This run uses the ASAP7 PDK with modified .lib files. The gates' delay, capacitance and power values were changed, so the results differ from those of the original ASAP7. The other PDK files (.lef, .gds, wire RC) are unchanged.

[src/rtl/if_fetch_stage.sv]
// if_fetch_stage: PC owner, instruction-memory handshake and IF/ID register, with
// a one-entry hold buffer for stalls and a drain state for redirects under slow memory.
module if_fetch_stage #(
  parameter logic [31:0] RESET_PC = 32'h0000_0000,
  parameter logic [31:0] NOP      = 32'h0000_0000
) (
  input  logic        clk,
  input  logic        rst,
  input  logic        id_shouldStall,
  input  logic        id_shouldJumpOrBranch,
  input  logic [31:0] id_jumpOrBranchPc,
  output logic        imem_req,
  output logic [31:0] imem_addr,
  input  logic        imem_ready,
  input  logic [31:0] imem_rdata,
  output logic [31:0] instruction,
  output logic [31:0] pc_4,
  output logic        instructionValid
);
  typedef enum logic [1:0] {FETCH, HOLD, DRAIN} state_t;
  state_t      state_q, state_d;
  logic [31:0] pc_q, pc_d, instr_q, instr_d, pc4_q, pc4_d;
  logic [31:0] buf_instr_q, buf_instr_d, buf_pc4_q, buf_pc4_d;
  logic [31:0] redirect_pc_q, redirect_pc_d, pc_inc;
  logic        valid_q, valid_d;
  assign imem_req         = rst & (state_q != HOLD);
  assign imem_addr        = pc_q;
  assign instruction      = instr_q;
  assign pc_4             = pc4_q;
  assign instructionValid = valid_q;
  assign pc_inc           = pc_q + 32'd4;
  always_comb begin
    state_d       = state_q;
    pc_d          = pc_q;
    instr_d       = instr_q;
    pc4_d         = pc4_q;
    valid_d       = valid_q;
    buf_instr_d   = buf_instr_q;
    buf_pc4_d     = buf_pc4_q;
    redirect_pc_d = redirect_pc_q;
    unique case (state_q)
      FETCH: begin
        if (id_shouldStall) begin
          if (imem_ready) begin
            buf_instr_d = imem_rdata;
            buf_pc4_d   = pc_inc;
            state_d     = HOLD;
          end
        end else if (id_shouldJumpOrBranch) begin
          instr_d = NOP;
          valid_d = 1'b0;
          if (imem_ready) pc_d = id_jumpOrBranchPc;
          else begin
            redirect_pc_d = id_jumpOrBranchPc;
            state_d       = DRAIN;
          end
        end else if (imem_ready) begin
          instr_d = imem_rdata;
          pc4_d   = pc_inc;
          valid_d = 1'b1;
          pc_d    = pc_inc;
        end else begin
          instr_d = NOP;
          valid_d = 1'b0;
        end
      end
      HOLD: begin
        if (!id_shouldStall) begin
          state_d = FETCH;
          instr_d = id_shouldJumpOrBranch ? NOP : buf_instr_q;
          valid_d = !id_shouldJumpOrBranch;
          pc4_d   = id_shouldJumpOrBranch ? pc4_q : buf_pc4_q;
          pc_d    = id_shouldJumpOrBranch ? id_jumpOrBranchPc : buf_pc4_q;
        end
      end
      DRAIN: begin
        // the squashed request must complete before the target can be issued
        instr_d = NOP;
        valid_d = 1'b0;
        if (imem_ready) begin
          pc_d    = redirect_pc_q;
          state_d = FETCH;
        end
      end
      default: state_d = FETCH;
    endcase
  end
  always_ff @(posedge clk or negedge rst) begin
    if (!rst) begin
      state_q       <= FETCH;
      pc_q          <= RESET_PC;
      instr_q       <= NOP;
      pc4_q         <= RESET_PC;
      valid_q       <= 1'b0;
      buf_instr_q   <= '0;
      buf_pc4_q     <= '0;
      redirect_pc_q <= '0;
    end else begin
      state_q       <= state_d;
      pc_q          <= pc_d;
      instr_q       <= instr_d;
      pc4_q         <= pc4_d;
      valid_q       <= valid_d;
      buf_instr_q   <= buf_instr_d;
      buf_pc4_q     <= buf_pc4_d;
      redirect_pc_q <= redirect_pc_d;
    end
  end
endmodule

[config.mk]
export PLATFORM = asap7
export DESIGN_NAME = if_fetch_stage
export DESIGN_NICKNAME = d
export VERILOG_FILES = /design/src/rtl/if_fetch_stage.sv
export SDC_FILE = /design/constraint.sdc
export NUM_CORES = 1
export LEC_CHECK = 0
export BUFFER_PORTS_ARGS = -buffer_cell BUFx4_ASAP7_75t_R
export CORE_UTILIZATION = 31
export CORNER = WC
export CTS_BUF_LIST = BUFx8_ASAP7_75t_R
export CTS_CLUSTER_DIAMETER = 15
export DETAILED_ROUTE_END_ITERATION = 7
export PLACE_DENSITY_LB_ADDON = 0.15
export SYNTH_ARGS = -nofsm -noshare
export SYNTH_HDL_FRONTEND = slang
export SYNTH_SLANG_ARGS = --single-unit
export TNS_END_PERCENT = 50
export WC_NLDM_LIB_FILES = /design/modified/asap7sc7p5t_AO_RVT_SS_nldm_211120.lib /design/modified/asap7sc7p5t_INVBUF_RVT_SS_nldm_220122.lib /design/modified/asap7sc7p5t_OA_RVT_SS_nldm_211120.lib /design/modified/asap7sc7p5t_SIMPLE_RVT_SS_nldm_211120.lib /design/modified/asap7sc7p5t_SEQ_RVT_SS_nldm_220123.lib
[constraint.sdc]
# times in ps, capacitances in fF
create_clock -name clk -period 630 [get_ports clk]
set_input_delay 157.5 -clock clk [delete_from_list [all_inputs] [get_ports clk]]
set_output_delay 157.5 -clock clk [all_outputs]
set_load 2 [all_outputs]
[asap7_excerpts/config.mk]
# From asap7/config.mk (excerpt)
# A value set with ?= is a default, which the design's own settings replace.
export DONT_USE_CELLS          = *x1p*_ASAP7* *xp*_ASAP7*
export DONT_USE_CELLS          += SDF* ICG*
export IO_PLACER_H             ?= M4
export IO_PLACER_V             ?= M5
export PLACE_DENSITY ?= 0.60
export MIN_ROUTING_LAYER       ?= M2
export MIN_CLK_ROUTING_LAYER   ?= M4
export MAX_ROUTING_LAYER       ?= M7
[asap7_excerpts/tech.lef]
# From asap7/lef/asap7_tech_1x_201209.lef (excerpt)
LAYER M2
  TYPE ROUTING ;
  DIRECTION HORIZONTAL ;
  WIDTH 0.018 ;
  PITCH 0.045 0.036 ;
END M2
LAYER M3
  TYPE ROUTING ;
  DIRECTION VERTICAL ;
  PITCH 0.036 ;
  WIDTH 0.018 ;
END M3
LAYER M4
  TYPE ROUTING ;
  DIRECTION HORIZONTAL ;
  PITCH 0.048 ;
  WIDTH 0.024 ;
END M4
LAYER M5
  TYPE ROUTING ;
  DIRECTION VERTICAL ;
  PITCH 0.048 ;
  WIDTH 0.024 ;
END M5
LAYER M6
  TYPE ROUTING ;
  DIRECTION HORIZONTAL ;
  PITCH 0.064 ;
  WIDTH 0.032 ;
END M6
LAYER M7
  TYPE ROUTING ;
  DIRECTION VERTICAL ;
  PITCH 0.064 ;
  WIDTH 0.032 ;
  TYPE ROUTING ;
  DIRECTION VERTICAL ;
END M7
# From asap7/lef/asap7sc7p5t_28_R_1x_220121a.lef (excerpt)
SITE asap7sc7p5t
  CLASS CORE ;
  SIZE 0.054 BY 0.270 ;
END asap7sc7p5t
[asap7_excerpts/setRC.tcl]
# From asap7/setRC.tcl (excerpt)
# Resistance in kohm and capacitance in fF, per um of wire. Final timing uses extracted values instead.
set_layer_rc -layer M2 -resistance 4.62311E-02 -capacitance 1.84542E-01
set_layer_rc -layer M3 -resistance 3.63251E-02 -capacitance 1.53955E-01
set_layer_rc -layer M4 -resistance 2.03083E-02 -capacitance 1.89434E-01
set_layer_rc -layer M5 -resistance 1.93005E-02 -capacitance 1.71593E-01
set_layer_rc -layer M6 -resistance 1.18619E-02 -capacitance 1.76146E-01
set_layer_rc -layer M7 -resistance 1.25311E-02 -capacitance 1.47030E-01
set_wire_rc -signal -resistance 3.23151E-02 -capacitance 1.73323E-01
set_wire_rc -clock -resistance 5.13971E-02 -capacitance 1.44549E-01
[asap7_excerpts/modified/cells.lib]
/* modified .lib: these are not the original PDK's values */
/* An excerpt, not the whole library; the values are the modified ones that the flow read. It holds,
   for a selection of cell families, the type with the most instances after synthesis of run 1. It
   also covers part of the worst setup path after layout of run 1. Some of that path's arcs have
   their delay table, with only the index points near the path's slews and loads. The other tables
   are samples, cut to their first index points. Units and nominal conditions, the same in each
   file, are given once. Everything else is left out. */
/* /design/modified/asap7sc7p5t_AO_RVT_SS_nldm_211120.lib (modified) */
library (asap7sc7p5t_AO_RVT_SS_nldm_211120) {
  delay_model : table_lookup;
  capacitive_load_unit (1,ff);
  leakage_power_unit : "1pW";
  time_unit : "1ps";
  voltage_unit : "1V";
  nom_voltage : 0.63;
  lu_table_template (delay_template_7x7_x1) {
    variable_1 : input_net_transition;
    variable_2 : total_output_net_capacitance;
  }
  power_lut_template (power_template_7x7_x1) {
    variable_1 : input_transition_time;
    variable_2 : total_output_net_capacitance;
  }
  cell (AO21x1_ASAP7_75t_R) {
    area : 0.08748;
    leakage_power () {
      value : 2696.51;
    }
    pin (Y) {
      direction : output;
      function : "(A1 * A2) + (B)";
      timing () {
        related_pin : "A1";
        timing_sense : positive_unate;
        timing_type : combinational;
        cell_rise (delay_template_7x7_x1) {
          index_1 ("5, 10");
          index_2 ("0.72, 1.44, 2.88");
          values ( \
            "14.2276, 17.2552, 22.8331", \
            "14.9557, 17.985, 23.5622" \
          );
        }
      }
      internal_power () {
        related_pin : "B";
        when : "(!A1 * !A2)";
        rise_power (power_template_7x7_x1) {
          index_1 ("5, 10, 20");
          index_2 ("0.72, 1.44");
          values ( \
            "0.0767877, 0.0793067", \
            "0.0745634, 0.0771799", \
            "0.0704738, 0.0727889" \
          );
        }
      }
    }
    pin (A1) {
      direction : input;
      capacitance : 0.421895;
    }
    pin (A2) {
      direction : input;
      capacitance : 0.433167;
    }
    pin (B) {
      direction : input;
      capacitance : 0.433896;
    }
  }
}
/* /design/modified/asap7sc7p5t_INVBUF_RVT_SS_nldm_220122.lib (modified) */
library (asap7sc7p5t_INVBUF_RVT_SS_nldm_211120) {
  lu_table_template (delay_template_7x7_x1) {
    variable_1 : input_net_transition;
    variable_2 : total_output_net_capacitance;
  }
  power_lut_template (power_template_7x7_x1) {
    variable_1 : input_transition_time;
    variable_2 : total_output_net_capacitance;
  }
  cell (BUFx2_ASAP7_75t_R) {
    area : 0.0729;
    leakage_power () {
      value : 2527.11;
    }
    pin (Y) {
      direction : output;
      function : "A";
      internal_power () {
        related_pin : "A";
        rise_power (power_template_7x7_x1) {
          index_1 ("5, 10");
          index_2 ("1.44, 2.88");
          values ( \
            "0.154735, 0.161783", \
            "0.152596, 0.159408" \
          );
        }
      }
    }
    pin (A) {
      direction : input;
      capacitance : 0.43559;
    }
  }
  cell (BUFx4_ASAP7_75t_R) {
    area : 0.10206;
    pin (Y) {
      direction : output;
      function : "A";
      timing () {
        related_pin : "A";
        timing_sense : positive_unate;
        timing_type : combinational;
        cell_fall (delay_template_7x7_x1) {
          index_1 ("5, 10, 20, 40");
          index_2 ("2.88, 5.76");
          values ( \
            "38.5614, 43.947", \
            "40.1088, 45.492", \
            "43.503, 48.8961", \
            "50.7457, 56.0816" \
          );
        }
      }
    }
    pin (A) {
      direction : input;
      capacitance : 0.439791;
    }
  }
  cell (INVx1_ASAP7_75t_R) {
    area : 0.04374;
    leakage_power () {
      value : 1053.67;
    }
    pin (Y) {
      direction : output;
      function : "!A";
      timing () {
        related_pin : "A";
        timing_sense : negative_unate;
        timing_type : combinational;
        cell_rise (delay_template_7x7_x1) {
          index_1 ("5, 10");
          index_2 ("0.72, 1.44, 2.88");
          values ( \
            "5.96162, 8.77398, 14.3272", \
            "7.0233, 9.85506, 15.4147" \
          );
        }
      }
    }
    pin (A) {
      direction : input;
      capacitance : 0.463013;
    }
  }
}
/* /design/modified/asap7sc7p5t_OA_RVT_SS_nldm_211120.lib (modified) */
library (asap7sc7p5t_OA_RVT_SS_nldm_211120) {
  lu_table_template (delay_template_7x7_x1) {
    variable_1 : input_net_transition;
    variable_2 : total_output_net_capacitance;
  }
  cell (OA21x2_ASAP7_75t_R) {
    area : 0.10206;
    leakage_power () {
      value : 4192.74;
    }
    pin (Y) {
      direction : output;
      function : "(A1 * B) + (A2 * B)";
      timing () {
        related_pin : "A1";
        timing_sense : positive_unate;
        timing_type : combinational;
        cell_rise (delay_template_7x7_x1) {
          index_1 ("5, 10, 20");
          index_2 ("1.44, 2.88");
          values ( \
            "28.3855, 33.8395", \
            "29.8247, 35.2863", \
            "33.0699, 38.5054" \
          );
        }
      }
    }
    pin (A1) {
      direction : input;
      capacitance : 0.492485;
    }
    pin (A2) {
      direction : input;
      capacitance : 0.521207;
    }
    pin (B) {
      direction : input;
      capacitance : 0.510344;
    }
  }
}
/* /design/modified/asap7sc7p5t_SIMPLE_RVT_SS_nldm_211120.lib (modified) */
library (asap7sc7p5t_SIMPLE_RVT_SS_nldm_211120) {
  lu_table_template (delay_template_7x7_x1) {
    variable_1 : input_net_transition;
    variable_2 : total_output_net_capacitance;
  }
  cell (AND2x2_ASAP7_75t_R) {
    area : 0.08748;
    leakage_power () {
      value : 2777.91;
    }
    pin (Y) {
      direction : output;
      function : "(A * B)";
      timing () {
        related_pin : "B";
        timing_sense : positive_unate;
        timing_type : combinational;
        cell_fall (delay_template_7x7_x1) {
          index_1 ("10, 20, 40, 80");
          index_2 ("1.44, 2.88");
          values ( \
            "17.176, 19.8569", \
            "19.2139, 21.8934", \
            "23.3186, 25.949", \
            "29.6692, 32.5411" \
          );
        }
      }
    }
    pin (A) {
      direction : input;
      capacitance : 0.474346;
    }
    pin (B) {
      direction : input;
      capacitance : 0.519811;
    }
  }
  cell (NAND2x1_ASAP7_75t_R) {
    area : 0.08748;
    leakage_power () {
      value : 1213.68;
    }
    pin (Y) {
      direction : output;
      function : "(!A) + (!B)";
      timing () {
        related_pin : "A";
        timing_sense : negative_unate;
        timing_type : combinational;
        cell_fall (delay_template_7x7_x1) {
          index_1 ("40, 80, 160");
          index_2 ("0.72, 1.44");
          values ( \
            "11.3623, 13.9063", \
            "14.4619, 17.8225", \
            "17.8991, 22.7153" \
          );
        }
      }
    }
    pin (A) {
      direction : input;
      capacitance : 0.989642;
    }
    pin (B) {
      direction : input;
      capacitance : 0.989155;
    }
  }
  cell (NOR2x1_ASAP7_75t_R) {
    area : 0.08748;
    leakage_power () {
      value : 2691.53;
    }
    pin (Y) {
      direction : output;
      function : "(!A * !B)";
      timing () {
        related_pin : "A";
        timing_sense : negative_unate;
        timing_type : combinational;
        cell_rise (delay_template_7x7_x1) {
          index_1 ("5, 10");
          index_2 ("0.72, 1.44");
          values ( \
            "8.78516, 11.7147", \
            "9.81338, 12.7647" \
          );
        }
      }
    }
    pin (A) {
      direction : input;
      capacitance : 0.761566;
    }
    pin (B) {
      direction : input;
      capacitance : 0.77408;
    }
  }
  cell (OR3x1_ASAP7_75t_R) {
    area : 0.08748;
    leakage_power () {
      value : 1754.54;
    }
    pin (Y) {
      direction : output;
      function : "(A) + (B) + (C)";
      timing () {
        related_pin : "A";
        timing_sense : positive_unate;
        timing_type : combinational;
        cell_rise (delay_template_7x7_x1) {
          index_1 ("5, 10, 20");
          index_2 ("0.72, 1.44");
          values ( \
            "18.0958, 22.68", \
            "19.7362, 24.3431", \
            "23.0078, 27.5902" \
          );
        }
      }
    }
    pin (A) {
      direction : input;
      capacitance : 0.477786;
    }
    pin (B) {
      direction : input;
      capacitance : 0.444486;
    }
    pin (C) {
      direction : input;
      capacitance : 0.444939;
    }
  }
  cell (TIEHIx1_ASAP7_75t_R) {
    area : 0.04374;
    leakage_power () {
      value : 1.47836;
    }
    pin (H) {
      direction : output;
      function : "1";
    }
  }
  cell (XNOR2x2_ASAP7_75t_R) {
    area : 0.16038;
    leakage_power () {
      value : 6133.53;
    }
    pin (Y) {
      direction : output;
      function : "(A * B) + (!A * !B)";
      timing () {
        related_pin : "A";
        timing_sense : positive_unate;
        timing_type : combinational;
        when : "B";
        cell_rise (delay_template_7x7_x1) {
          index_1 ("5, 10");
          index_2 ("1.44, 2.88");
          values ( \
            "17.7242, 20.9953", \
            "18.4598, 21.732" \
          );
        }
      }
    }
    pin (A) {
      direction : input;
      capacitance : 0.775884;
    }
    pin (B) {
      direction : input;
      capacitance : 0.73856;
    }
  }
}
/* /design/modified/asap7sc7p5t_SEQ_RVT_SS_nldm_220123.lib (modified) */
library (asap7sc7p5t_SEQ_RVT_SS_nldm_220123) {
  lu_table_template (delay_template_7x7) {
    variable_1 : input_net_transition;
    variable_2 : total_output_net_capacitance;
  }
  power_lut_template (passive_power_template_7x1) {
    variable_1 : input_transition_time;
  }
  cell (DFFASRHQNx1_ASAP7_75t_R) {
    area : 0.37908;
    leakage_power () {
      value : 6126.72;
    }
    pin (QN) {
      direction : output;
      function : "IQN";
      timing () {
        related_pin : "CLK";
        timing_sense : non_unate;
        timing_type : rising_edge;
        cell_rise (delay_template_7x7) {
          index_1 ("20, 40, 80");
          index_2 ("5.76, 11.52, 23.04");
          values ( \
            "71.2038, 93.3153, 135.638", \
            "75.1522, 97.299, 139.671", \
            "81.3664, 103.507, 145.87" \
          );
        }
      }
    }
    pin (CLK) {
      direction : input;
      capacitance : 0.381904;
      internal_power () {
        when : "(!D * !RESETN * !SETN * !QN)";
        rise_power (passive_power_template_7x1) {
          index_1 ("5, 10, 20");
          values ( \
            "0.254722, 0.252835, 0.249847" \
          );
        }
      }
    }
    pin (D) {
      direction : input;
      capacitance : 0.464474;
    }
    pin (RESETN) {
      direction : input;
      capacitance : 0.619542;
    }
    pin (SETN) {
      direction : input;
      capacitance : 0.903241;
    }
    ff (IQN,IQNN) {
      clear : "!SETN";
      clocked_on : "CLK";
      next_state : "!D";
      preset : "!RESETN";
    }
  }
}
Results with the modified .lib:
* Word-level counts from Yosys, hierarchy flattened
Index checks and enable logic that the tools add are counted.
** Word-level totals
- Logic and storage cells :: 65
- Register bits :: 195
- Input bits :: 69
** Operators by class
- Bitwise gates (word level) :: 3
- Mux-type cells :: 31
- Equal/unequal tests :: 12
- Add/sub/neg operators :: 1
- Reductions and logical operators :: 10
** Operators by type and width (count)
- 2-to-1 mux 32 bit :: 16
- case mux 32 bit (3 select lines) :: 2
- case mux 32 bit (2 select lines) :: 1
- adder 32 x 3 -> 32 bit (second input constant) :: 1
- 2-to-1 mux 2 bit :: 6
- inequality test 2 bit (second input constant) :: 6
- AND reduction 5 bit :: 2
- inequality test 3 bit (second input constant) :: 3
- case mux 2 bit (3 select lines) :: 1
- AND reduction 3 bit :: 2
- AND reduction 6 bit :: 1
- 2-to-1 mux 1 bit :: 4
- AND reduction 4 bit :: 1
- case mux 1 bit (3 select lines) :: 1
- nonzero test 3 bit :: 1
- equality test 2 x 1 -> 1 bit (second input constant) :: 1
- equality test 2 bit (second input constant) :: 1
- logical NOT 2 bit :: 1
- inequality test 2 x 1 -> 1 bit (second input constant) :: 1
- NOT 1 bit :: 2
- nonzero test 2 bit :: 1
- bitwise AND 1 bit :: 1
- logical NOT 1 bit :: 1

* Depth between registers and ports, before layout
Gate-level depths: netlist of run 1.
- Depth after elaboration :: 5
- Gate-level depth with buffers :: 9

* Worst setup path after synthesis of run 1
Ideal clock, no wire load.
- Path kind :: input-to-reg
- From :: input port id_shouldJumpOrBranch
- To :: register pc4_q[16], in the netlist pc_4[16]
- Data arrival time :: 398.6 ps
- Buffers on the path :: 3
- Stages on the path :: 8
- Setup slack :: 212.1 ps
- Cell sequence :: BUFx2 > NOR2x1 > OA211x2 > BUFx2 > BUFx2 > AND3x1 > AOI21x1 > OA21x2
** Between the ends
- Cells in the longest elaborated chain, start to end :: 2
- Elaborated cells between the ends (all ways) :: 3
- Those cells by class :: eq/ne (2); reduce/logical (1)
** RTL lines
- start, declared :: RTL line 10 : input logic id_shouldJumpOrBranch,
- inequality test 2 bit (no source line)
- AND reduction 6 bit (no source line) (*)
- end signal, assigned :: RTL line 102 : pc4_q <= pc4_d;
- end, declared :: RTL line 22 : logic [31:0] pc_q, pc_d, instr_q, instr_d, pc4_q, pc4_d;
Every way passes the cells marked *; elsewhere a longest branch is shown, timed or not.
A chain may end at the register's enable or synchronous reset.

* Worst setup path in the final report of run 1
- From :: register state_q[1]
- To :: output port imem_req
** Between the ends
- Cells in the longest elaborated chain, start to end :: 2
** RTL lines
- start, declared :: RTL line 21 : state_t state_q, state_d;
- start signal, assigned :: RTL line 99 : state_q <= state_d;
- inequality test 2 x 1 -> 1 bit :: RTL line 26 : assign imem_req = rst & (state_q != HOLD);
- bitwise AND 1 bit :: RTL line 26
- end, declared :: RTL line 12 : output logic imem_req,
No other way between the ends.

* Cells and area after synthesis of run 1, for the excerpt's cell types
** Cells by type
- DFFASRHQNx1 :: count 195, area of all instances 73.921 um2
- BUFx2 :: count 170, area of all instances 12.393 um2
- INVx1 :: count 160, area of all instances 6.998 um2
- AO21x1 :: count 113, area of all instances 9.885 um2
- OA21x2 :: count 96, area of all instances 9.798 um2
- NOR2x1 :: count 67, area of all instances 5.861 um2
- AND2x2 :: count 50, area of all instances 4.374 um2
- NAND2x1 :: count 37, area of all instances 3.237 um2
- OR3x1 :: count 36, area of all instances 3.149 um2
- XNOR2x2 :: count 15, area of all instances 2.406 um2
- TIEHIx1 :: count 1, area of all instances 0.044 um2
- other types (24) :: count 256, area of all instances 32.411 um2
- total :: count 1196, area of all instances 164.477 um2

* Worst setup path after layout of run 1, arc by arc
With extracted wires. A load is pins plus wire; the timer also models wire resistance, so a delay can differ from the table's value at that load.
** Start of the path
- Path kind :: reg-to-output
- Clock arrival at the launching flip-flop :: 94.3 ps
** Arcs
- DFFASRHQNx1 :: timing arc CLK -> QN, transitions rise -> rise, input wire delay 0.0 ps, input slew 29.5 ps, load capacitance 11.68 fF, cell delay 94.6 ps, arrival at the output 188.9 ps
- BUFx3 :: timing arc A -> Y, transitions rise -> rise, input wire delay 1.4 ps, input slew 107.8 ps, load capacitance 11.54 fF, cell delay 68.2 ps, arrival at the output 258.5 ps
- NAND2x1 :: timing arc A -> Y, transitions rise -> fall, input wire delay 3.9 ps, input slew 64.5 ps, load capacitance 1.42 fF, cell delay 16.1 ps, arrival at the output 278.5 ps
- AND2x2 :: timing arc B -> Y, transitions fall -> fall, input wire delay 0.2 ps, input slew 22.3 ps, load capacitance 2.12 fF, cell delay 20.7 ps, arrival at the output 299.4 ps
- BUFx4 :: timing arc A -> Y, transitions fall -> fall, input wire delay 0.8 ps, input slew 12.5 ps, load capacitance 2.15 fF, cell delay 39.6 ps, arrival at the output 339.7 ps
** At the end point
- Data arrival time :: 339.9 ps
- Data required time :: 472.5 ps
- Setup slack :: 132.6 ps

Results with the modified .lib:
==> flow_summary.toml, run 1 <==
[detailed_routing]
wl_um = 4390
wire_per_inst_um = 2.75
routedLengthm2_um = 1830
drt_iter0_markers = 337
num_vias = 11900
dr_wl_m3_um = 2080
final_antenna_net_count = 0
wl_m4_um = 290
first_pass_iters = 4
drc = 0
vias_per_cell = 7.44

[synthesis]
yosys-top-cells-area = "DFFASRHQNx1, BUFx2, AO21x1, OA21x2, INVx1"
yosys.area_share.xor_xnor_pct = 1.66
synth_commonest_cells = "DFFASRHQNx1, BUFx2, INVx1, AO21x1, OA21x2"
synth_comb_area_leader = "compound AO/OA/AOI/OAI gates"
yosys.area.top_type = "DFFASRHQNx1"
syn_area_per_cell_sq_um = 0.138
yosysMostFrequentCell = "DFFASRHQNx1"
synthCells = 1196
synth_ff_type = "DFFASRHQNx1"
synth_fa_ha_area_share_pct = 0
ys_seq_area_share_pct = 44.9
yosysWarnings = 1
synth_top_area_share_pct = 44.9
yosys.area_share.simple_pct = 15.1
synth_compound_area_share_pct = 25.9
synthArstFlopShare_pct = 100
synth_area_sq_um = 164
ys_ff_latch = 195
yosysUniqueCellTypes = 35

[finish]
finalNonFillerCells = 1596
area_growth_pct = 15.6
diodes = 0
multiInputGateArea_sq_um = 70.3
drive_gt1_share_pct = 30.6
finalInstanceArea_sq_um = 190
n_fill_cell = 2630
seq_area_sq_um = 73.9
nets = 1482

[sta]
post-route-period-util_pct = 79.0
worst_slew_pin_slew_ps = 253
setup_viol = 0
slew_headroom_pct = 21.1
rsz0062_at_grt = "no"
skew_ps = 7.25
finalCriticalPeriod_ps = 497
finalHoldViolations = 0
slew_viol_final = 0
fmax_ghz = 2.01
tns_ps = 0

[die]
dieHeight_um = 25.0
die_w_um = 25.0
die-area_sq_um = 627
start_util_pct = 31.2
rows = 85
core_area_sq_um = 528
top_level_ports = 167

[placement]
port_buffers = 166
dpl.cell_count = 1564
dpl_cell_area_sq_um = 183
hpwl_um = 3020
gp_congestion = 0.546

[run_status]
status = "complete, no violations"

[grt]
grt_start_max_net_pins = 81
grt.m2_usage_pct = 20.6
gr-max-usage-layer = "M2"
grt_use_m4_pct = 2.42
grt_util_all_layers_pct = 8.58
grt_pass1_wl_um = 6450
overflow = 0
use_m3_pct = 16.3
grt_pass1_vias = 10400

[critical_path]
criticalPathCategory = "flop to output port"
arrival_ps = 340
cp_cell_sequence = "BUFx3, NAND2x1, AND2x2, BUFx4"
required_ps = 473
max_stage_delay_ps = 95
crit_path_max_fanout = 17
slowest_stage = "DFFASRHQNx1"
start_kind = "flop"
crit_path_end_kind = "output port"

[power_and_ir_drop]
power_leakage_nw = 2580
ir_drop_uv = 1440
power_density_nw_per_um2 = 6370

[clock_tree]
numCtsBuffers = 17
htreeDepth = 4
clock_latency_ps = 98
clk_pin_slew_ps = 30
postCtsSetupRepairBufs = 0
cts_tree = "built"
cts_hold_buf = 0
clockBufferDepth = 2
cts_resized = 0
root_buffer = "BUFx8"
clkSinkCount = 195

[hold_path]
hp-class = "flop to flop"

[flow_run]
max_cap_viol_count = 0
-- cells by family (layout without fill, tap and decap cells) --
logic type	Yosys count	count (layout)
buffers and inverters	337	373
other	1	195
flip-flops	195	195
AO/OA/AOI/OAI	376	376
AND/OR/NAND/NOR	270	270
XOR/XNOR	17	17
-- sequential cells by signal (all words and copies together) (netlist names) --
register,count
imem_addr,32
pc_4,32
buf_pc4_q,32
buf_instr_q,32
redirect_pc_q,32
instructionValid,1
state_q,2
instruction,32
-- critical path: cells and delay by family (launching register included) --
family	cells	cell delay (ps)
buffers and inverters	2	108
AND/OR/NAND/NOR	2	37
flip-flops	1	95
-- through the flow --
step | utilization [%] | hold slack (ps) | setup slack, ps | power (W)
2_1_floorplan | - | 41.4 | 212 | 0.000899
3_3_place_gp | 34.7 | 43.1 | 131 | 0.000997
3_5_place_dp | 34.7 | 43.7 | 127 | 0.000997
4_1_cts | 36.0 | 43.4 | 128 | 0.00122
5_1_grt | 36.0 | 44.4 | 114 | 0.00126
6_report | 36.0 | 42.5 | 133 | 0.00121
-- metal layers --
metal | part of all wire (%) | vias up
M4 | 6.6 | 140
M2 | 42 | 6920
M1 | - | 4194
M7 | 0 | -
M3 | 47 | 609
M6 | 0 | 0
M5 | 4.3 | 4
-- power breakdown --
group          switching (W)  internal (W)
clock network       0.000119      0.000105
logic               0.000194      0.000254
registers          0.0000710      0.000465
total               0.000384      0.000825
-- placed cells by master, fill, tap and decap left out, types with 19 or more instances in the layout --
master	n
DFFASRHQNx1	195
TIEHIx1	195
BUFx4	165
INVx1	160
AO21x1	113
OA21x2	96
NOR2x1	67
AND2x2	50
AO221x1	40
NAND2x1	37
OR3x1	36
OA211x2	30
AND3x1	27
AOI21x1	24
OAI21x1	23
OR4x1	19
-- final timing paths --
check / cells after the start / endpoint / start / slack [ps]
max: 4 / imem_req / state_q[1]$_DFFE_PN0P_ / 133
min: 1 / pc_4[6]$_DFFE_PN0P_ / pc_4[6]$_DFFE_PN0P_ / 43
max reg2reg: 5 / imem_addr[17]$_DFFE_PN0P_ / imem_addr[7]$_DFFE_PN0P_ / 171
min reg2reg: 1 / pc_4[6]$_DFFE_PN0P_ / pc_4[6]$_DFFE_PN0P_ / 43
max in group asynchronous: 2 / buf_pc4_q[9]$_DFFE_PN0P_ / rst / 382
min in group asynchronous: 1 / instruction[13]$_DFFE_PN0P_ / rst / 76
-- cell type report --
type                    count  area share [%]
tie cells                 195            4.49
multi-input cells         663            37.0
inverters                 160            3.68
flip-flops and latches    195            38.9
clock inverters            15            2.02
clock buffers              17            1.56
repair buffers            181            9.79
well taps                 170            2.61
Note: power is estimated with default switching activity, not from simulation.
==> inputs of run 2 (changes only) <==
--- a/config.mk
+++ b/config.mk
@@ -5,6 +5,7 @@
 export SDC_FILE = /design/constraint.sdc
 export NUM_CORES = 1
 export LEC_CHECK = 0
+export ABC_AREA = 1
 export BUFFER_PORTS_ARGS = -buffer_cell BUFx4_ASAP7_75t_R
 export CORE_UTILIZATION = 31
 export CORNER = WC
==> constraint.sdc (replaced) <==
# times in ps, capacitances in fF
create_clock -name clk -period 442 [get_ports clk]
set_input_delay 110.5 -clock clk [delete_from_list [all_inputs] [get_ports clk]]
set_output_delay 110.5 -clock clk [all_outputs]
set_load 2 [all_outputs]
Results with the modified .lib:
==> flow_summary.toml, run 2 <==
[power_and_ir_drop]
ir_drop_uv = 2220
sw_frac_of_total_pct = 33.8
p_int_w = 0.00121
pwr-share-comb_pct = 40.5
p_sw_w = 0.000619
power_leakage_nw = 2750
pwr-share-seq_pct = 43.1
p_clk_share_pct = 16.4
power_density_nw_per_um2 = 9230

[detailed_routing]
first_pass_iters = 4
wl_um = 4440
final_antenna_net_count = 0
wire_per_inst_um = 2.59
drc = 0
routedLengthm2_um = 1870
wl_m4_um = 274
vias_per_cell = 6.94
num_vias = 11900
dr_wl_m3_um = 2140
drt_iter0_markers = 182

[sta]
finalHoldViolations = 0
worst_slew_pin_slew_ps = 252
slew_headroom_pct = 21.1
fin_hold_ws_ps = 37.3
rsz0062_at_grt = "no"
finalCriticalPeriod_ps = 413
slew_viol_final = 0
post-route-period-util_pct = 93.3
setup_viol = 0
skew_ps = 7.69
tns_ps = 0
fmax_ghz = 2.42

[finish]
final_core_util_pct = 35.0
nets = 1594
finalInstanceArea_sq_um = 198
finalNonFillerCells = 1714
drive_gt1_share_pct = 25.6
area_growth_pct = 12.1
diodes = 0
layout_common_cells = "DFFASRHQNx1, TIEHIx1, INVx1"
n_fill_cell = 2813

[synthesis]
synth_commonest_cells = "DFFASRHQNx1, INVx1, NOR2x1, AO21x1, BUFx3"
synth_ff_type = "DFFASRHQNx1"
synth_top_area_share_pct = 41.8
yosysUniqueCellTypes = 35
yosys.area.top_type = "DFFASRHQNx1"
synth_area_sq_um = 177
synthArstFlopShare_pct = 100
synthCells = 1302
yosysMostFrequentCell = "DFFASRHQNx1"
ys_ff_latch = 195
ys_seq_area_share_pct = 41.8
yosysWarnings = 1
yosys-top-cells-area = "DFFASRHQNx1, NOR2x1, AO21x1, AOI21x1, BUFx3"
syn_area_per_cell_sq_um = 0.136

[clock_tree]
clock_latency_ps = 95
cts_hold_buf = 0
postCtsSetupRepairBufs = 0
clk_pin_slew_ps = 28
numCtsBuffers = 17
root_buffer = "BUFx8"
cts_tree = "built"
htreeDepth = 4
clkSinkCount = 195
cts_resized = 0
clockBufferDepth = 2

[critical_path]
start_kind = "flop"
criticalPathCategory = "flop to output port"
cp_cell_sequence = "NAND2x2, AND2x2, BUFx4"
arrival_ps = 302
slowest_stage = "DFFASRHQNx1"
max_stage_delay_ps = 99
path_buf_inv = 1
crit_family = "flip-flops"
crit_path_end_kind = "output port"
crit_path_max_fanout = 12
required_ps = 332

[hold_path]
hp-class = "primary input to async pin"

[placement]
dpl_cell_area_sq_um = 193
dpl.cell_count = 1678
port_buffers = 166
gp_congestion = 0.549
hpwl_um = 3100

[grt]
grt_util_all_layers_pct = 8.00
grt_start_max_net_pins = 92
grt_pass1_wl_um = 6510
overflow = 0
grt_pass1_vias = 10700

[die]
top_level_ports = 167
dieHeight_um = 25.9
rows = 88
die-area_sq_um = 670
start_util_pct = 31.3
die_w_um = 25.9
core_area_sq_um = 566

[flow_run]
max_cap_viol_count = 0

[run_status]
status = "complete, no violations"
## run 2: changes by cell type after synthesis, sizes merged, moves of 29 or more
cell / delta
NAND2: +40
AOI22: +39
NOR2: +113
OR3: -29
AOI21: +65
OA21: -31
## run 2: cells by family after synthesis
family                    Yosys count  synth area share, %
DFF                               195                 41.8
AOI/OAI and AO/OA                 390                 25.2
other                               1               0.0247
buffers and inverters             366                 14.3
and+or+nand+nor                   333                 17.1
xor gates and xnor gates           17                 1.54
## run 2: routing by layer
metal / share of wire [%] / GRT usage, %
M6: 0 / 0
M5: 3.5 / 2.30
M4: 6.2 / 2.52
M3: 48 / 15.5
M2: 42 / 18.9
M7: 0 / 0
## run 2: metrics by stage
step | setup slack (ps) | power (W)
2_1_floorplan | 111 | 0.00142
3_3_place_gp | 76.8 | 0.00154
3_5_place_dp | 74.8 | 0.00154
4_1_cts | 9.84 | 0.00184
5_1_grt | 13.4 | 0.00190
6_report | 29.5 | 0.00183
## run 2: worst paths after layout
check / cells past startpoint / endpoint / start / slack, ps
setup / recovery: 3 / imem_req / state_q[1]$_DFFE_PN0P_ / 29
hold / removal: 1 / pc_4[28]$_DFFE_PN0P_ / rst / 37
setup reg to reg: 6 / imem_addr[27]$_DFFE_PN0P_ / state_q[1]$_DFFE_PN0P_ / 84
hold reg to reg: 1 / pc_4[13]$_DFFE_PN0P_ / pc_4[13]$_DFFE_PN0P_ / 43
max in group asynchronous: 2 / buf_instr_q[23]$_DFFE_PN0P_ / rst / 240
min in group clk: 1 / pc_4[13]$_DFFE_PN0P_ / pc_4[13]$_DFFE_PN0P_ / 43
## run 2: worst register-to-register path, delay by kind of cell, from the launching register on
kind,cells,stage delay (ps)
and+or+nand+nor,1,46
buffers and inverters,2,93
DFF,1,99
AOI/OAI and AO/OA,3,101
## run 2: layout make-up
| cell class | count | area (sq um) | area share [%] |
|---|---|---|---|
| inverters | 186 | 8.28 | 4.18 |
| multi-input cells | 741 | 77.7 | 39.2 |
| flip-flops and latches | 195 | 73.9 | 37.3 |
| well taps | 176 | 5.13 | 2.59 |
| clock inverters | 14 | 1.95 | 0.985 |
| repair buffers | 189 | 19.6 | 9.89 |
| tie cells | 195 | 8.53 | 4.30 |
| clock buffers | 18 | 3.15 | 1.59 |
## run 2: power groups by stage
stage / clock [W] / sequential [W] / combinational [W]
global route: 0.000319 / 0.000800 / 0.000784
floorplan: 0 / 0.000770 / 0.000652
detailed placement: 0 / 0.000800 / 0.000744
finish: 0.000299 / 0.000789 / 0.000741
CTS: 0.000306 / 0.000791 / 0.000746
global placement: 0 / 0.000802 / 0.000741
==> inputs of run 3 (changes only) <==
--- a/config.mk
+++ b/config.mk
@@ -7,12 +7,14 @@
 export LEC_CHECK = 0
 export ABC_AREA = 1
 export BUFFER_PORTS_ARGS = -buffer_cell BUFx4_ASAP7_75t_R
+export CORE_ASPECT_RATIO = 0.5
 export CORE_UTILIZATION = 31
 export CORNER = WC
 export CTS_BUF_LIST = BUFx8_ASAP7_75t_R
 export CTS_CLUSTER_DIAMETER = 15
 export DETAILED_ROUTE_END_ITERATION = 7
 export PLACE_DENSITY_LB_ADDON = 0.15
+export RECOVER_POWER = 100
 export SYNTH_ARGS = -nofsm -noshare
 export SYNTH_HDL_FRONTEND = slang
 export SYNTH_SLANG_ARGS = --single-unit
Results with the modified .lib:
==> flow_summary.toml, run 3 (synthesis results as in run 2) <==
[power_and_ir_drop]
power_density_nw_per_um2 = 9220
total_power_w = 0.00181
power_leakage_nw = 2700
ir_drop_uv = 2490

[sta]
rsz0062_at_grt = "no"
slew_viol_final = 179
slew_headroom_pct = -32.4
tns_ps = 0
fmax_ghz = 2.49
worst_slew_pin_slew_ps = 424
post-route-period-util_pct = 91.0
setup_viol = 0
layout_setup_ws_ps = 39.6
skew_ps = 8.21
finalHoldViolations = 0
finalCriticalPeriod_ps = 402
fin_hold_ws_ps = 43.6

[clock_tree]
root_buffer = "BUFx8"
clockBufferDepth = 2
clk_pin_slew_ps = 25
cts_resized = 0
clock_latency_ps = 93
cts_hold_buf = 0
clkSinkCount = 195
htreeDepth = 4
numCtsBuffers = 17
cts_tree = "built"
postCtsSetupRepairBufs = 0

[detailed_routing]
first_pass_iters = 5
drt_iter0_markers = 331
vias_per_cell = 7.16
final_antenna_net_count = 0
wl_um = 4350
num_vias = 12100
wire_per_inst_um = 2.57
drc = 0

[hold_path]
min_path_cells = 1
hp-class = "flop to flop"
hold_path_end = "instruction[11]$_DFFE_PN0P_"
hp-start = "instruction[11]$_DFFE_PN0P_"

[finish]
finalNonFillerCells = 1693
drive_gt1_share_pct = 24.9
layout_common_cells = "DFFASRHQNx1, TIEHIx1, INVx1"
area_growth_pct = 11.1
nets = 1593
diodes = 0

[die]
die-area_sq_um = 676
top_level_ports = 167
rows = 62
die_w_um = 35.8
start_util_pct = 31.3
dieHeight_um = 18.9
core_area_sq_um = 565

[flow_run]
max_cap_viol_count = 0

[critical_path]
start_kind = "flop"
crit_path_max_fanout = 8
crit_start = "state_q[0]$_DFFE_PN0P_"
crit_path_end_kind = "output port"
r2r_slack_ps = 40
required_ps = 332
arrival_ps = 292
ff2ff_path_depth = 6
criticalPathCategory = "flop to output port"
r2r_end = "imem_addr[15]$_DFFE_PN0P_"
r2r-start = "state_q[1]$_DFFE_PN0P_"

[placement]
dpl.cell_count = 1661
port_buffers = 166
gp_congestion = 0.559
place_ws_ps = 66.7
hpwl_um = 3000

[grt]
grt_start_max_net_pins = 68
grt_util_all_layers_pct = 7.73
grt_pass1_wl_um = 6480
grt_pass1_vias = 11100
overflow = 0

[run_status]
violations = "slew limit"
status = "finished with violations"
run 3: cell count changes in the layout (fill, tap and decap cells not counted), sizes merged:
cell / delta
BUF: +1
NAND2: -1
INV: -1
run 3: how the worst max path moves through the flow:
stage	end	slack, ps	cells past startpoint
floorplan	imem_req	111	7
global placement	instruction[6]$_DFFE_PN0P_	74	7
detailed placement	instruction[8]$_DFFE_PN0P_	67	7
CTS	imem_req	48	4
global route	imem_addr[14]$_DFFE_PN0P_	23	6
finish	imem_req	40	4
run 3: metal layers:
metal  up-vias  global-route usage (%)  routed length, um
M2        6979                    18.2               1760
M7           -                       0                  0
M1        4339                       -                  -
M4         155                    1.65                268
M5           0                    1.85                133
M3         655                    15.9               2180
M6           0                       0                  0
run 3: metrics by stage:
| step | util [%] | cell area, sq um |
|---|---|---|
| 2_1_floorplan | - | 185 |
| 4_1_cts | 35.0 | 198 |
| 5_1_grt | 34.8 | 197 |
| 6_report | 34.8 | 197 |
| 3_5_place_dp | 34.1 | 193 |
| 3_3_place_gp | 34.1 | 193 |
run 3: layout make-up:
class                           instances  area [sq um]
Fill cell                            2751           368
Tap cell                              156          4.55
Timing Repair Buffer                  189          19.1
Clock buffer                           19          3.32
Sequential cell                       195          73.9
Tie cell                              195          8.53
Clock inverter                         13          1.69
Multi-Input combinational cell        740          77.3
Inverter                              186          8.19
run 3: report_power, final:
part / internal, W / leakage, nW / switching (W)
clock network: 0.000146 / 116 / 0.000145
registers: 0.000680 / 720 / 0.000109
logic: 0.000381 / 1870 / 0.000350
run 3: worst max-delay path, stage by stage (launching register included):
cell and delay (ps):
DFFASRHQNx1 79, INVx1 35, NAND2x1 23, AND2x2 23
BUFx4 40
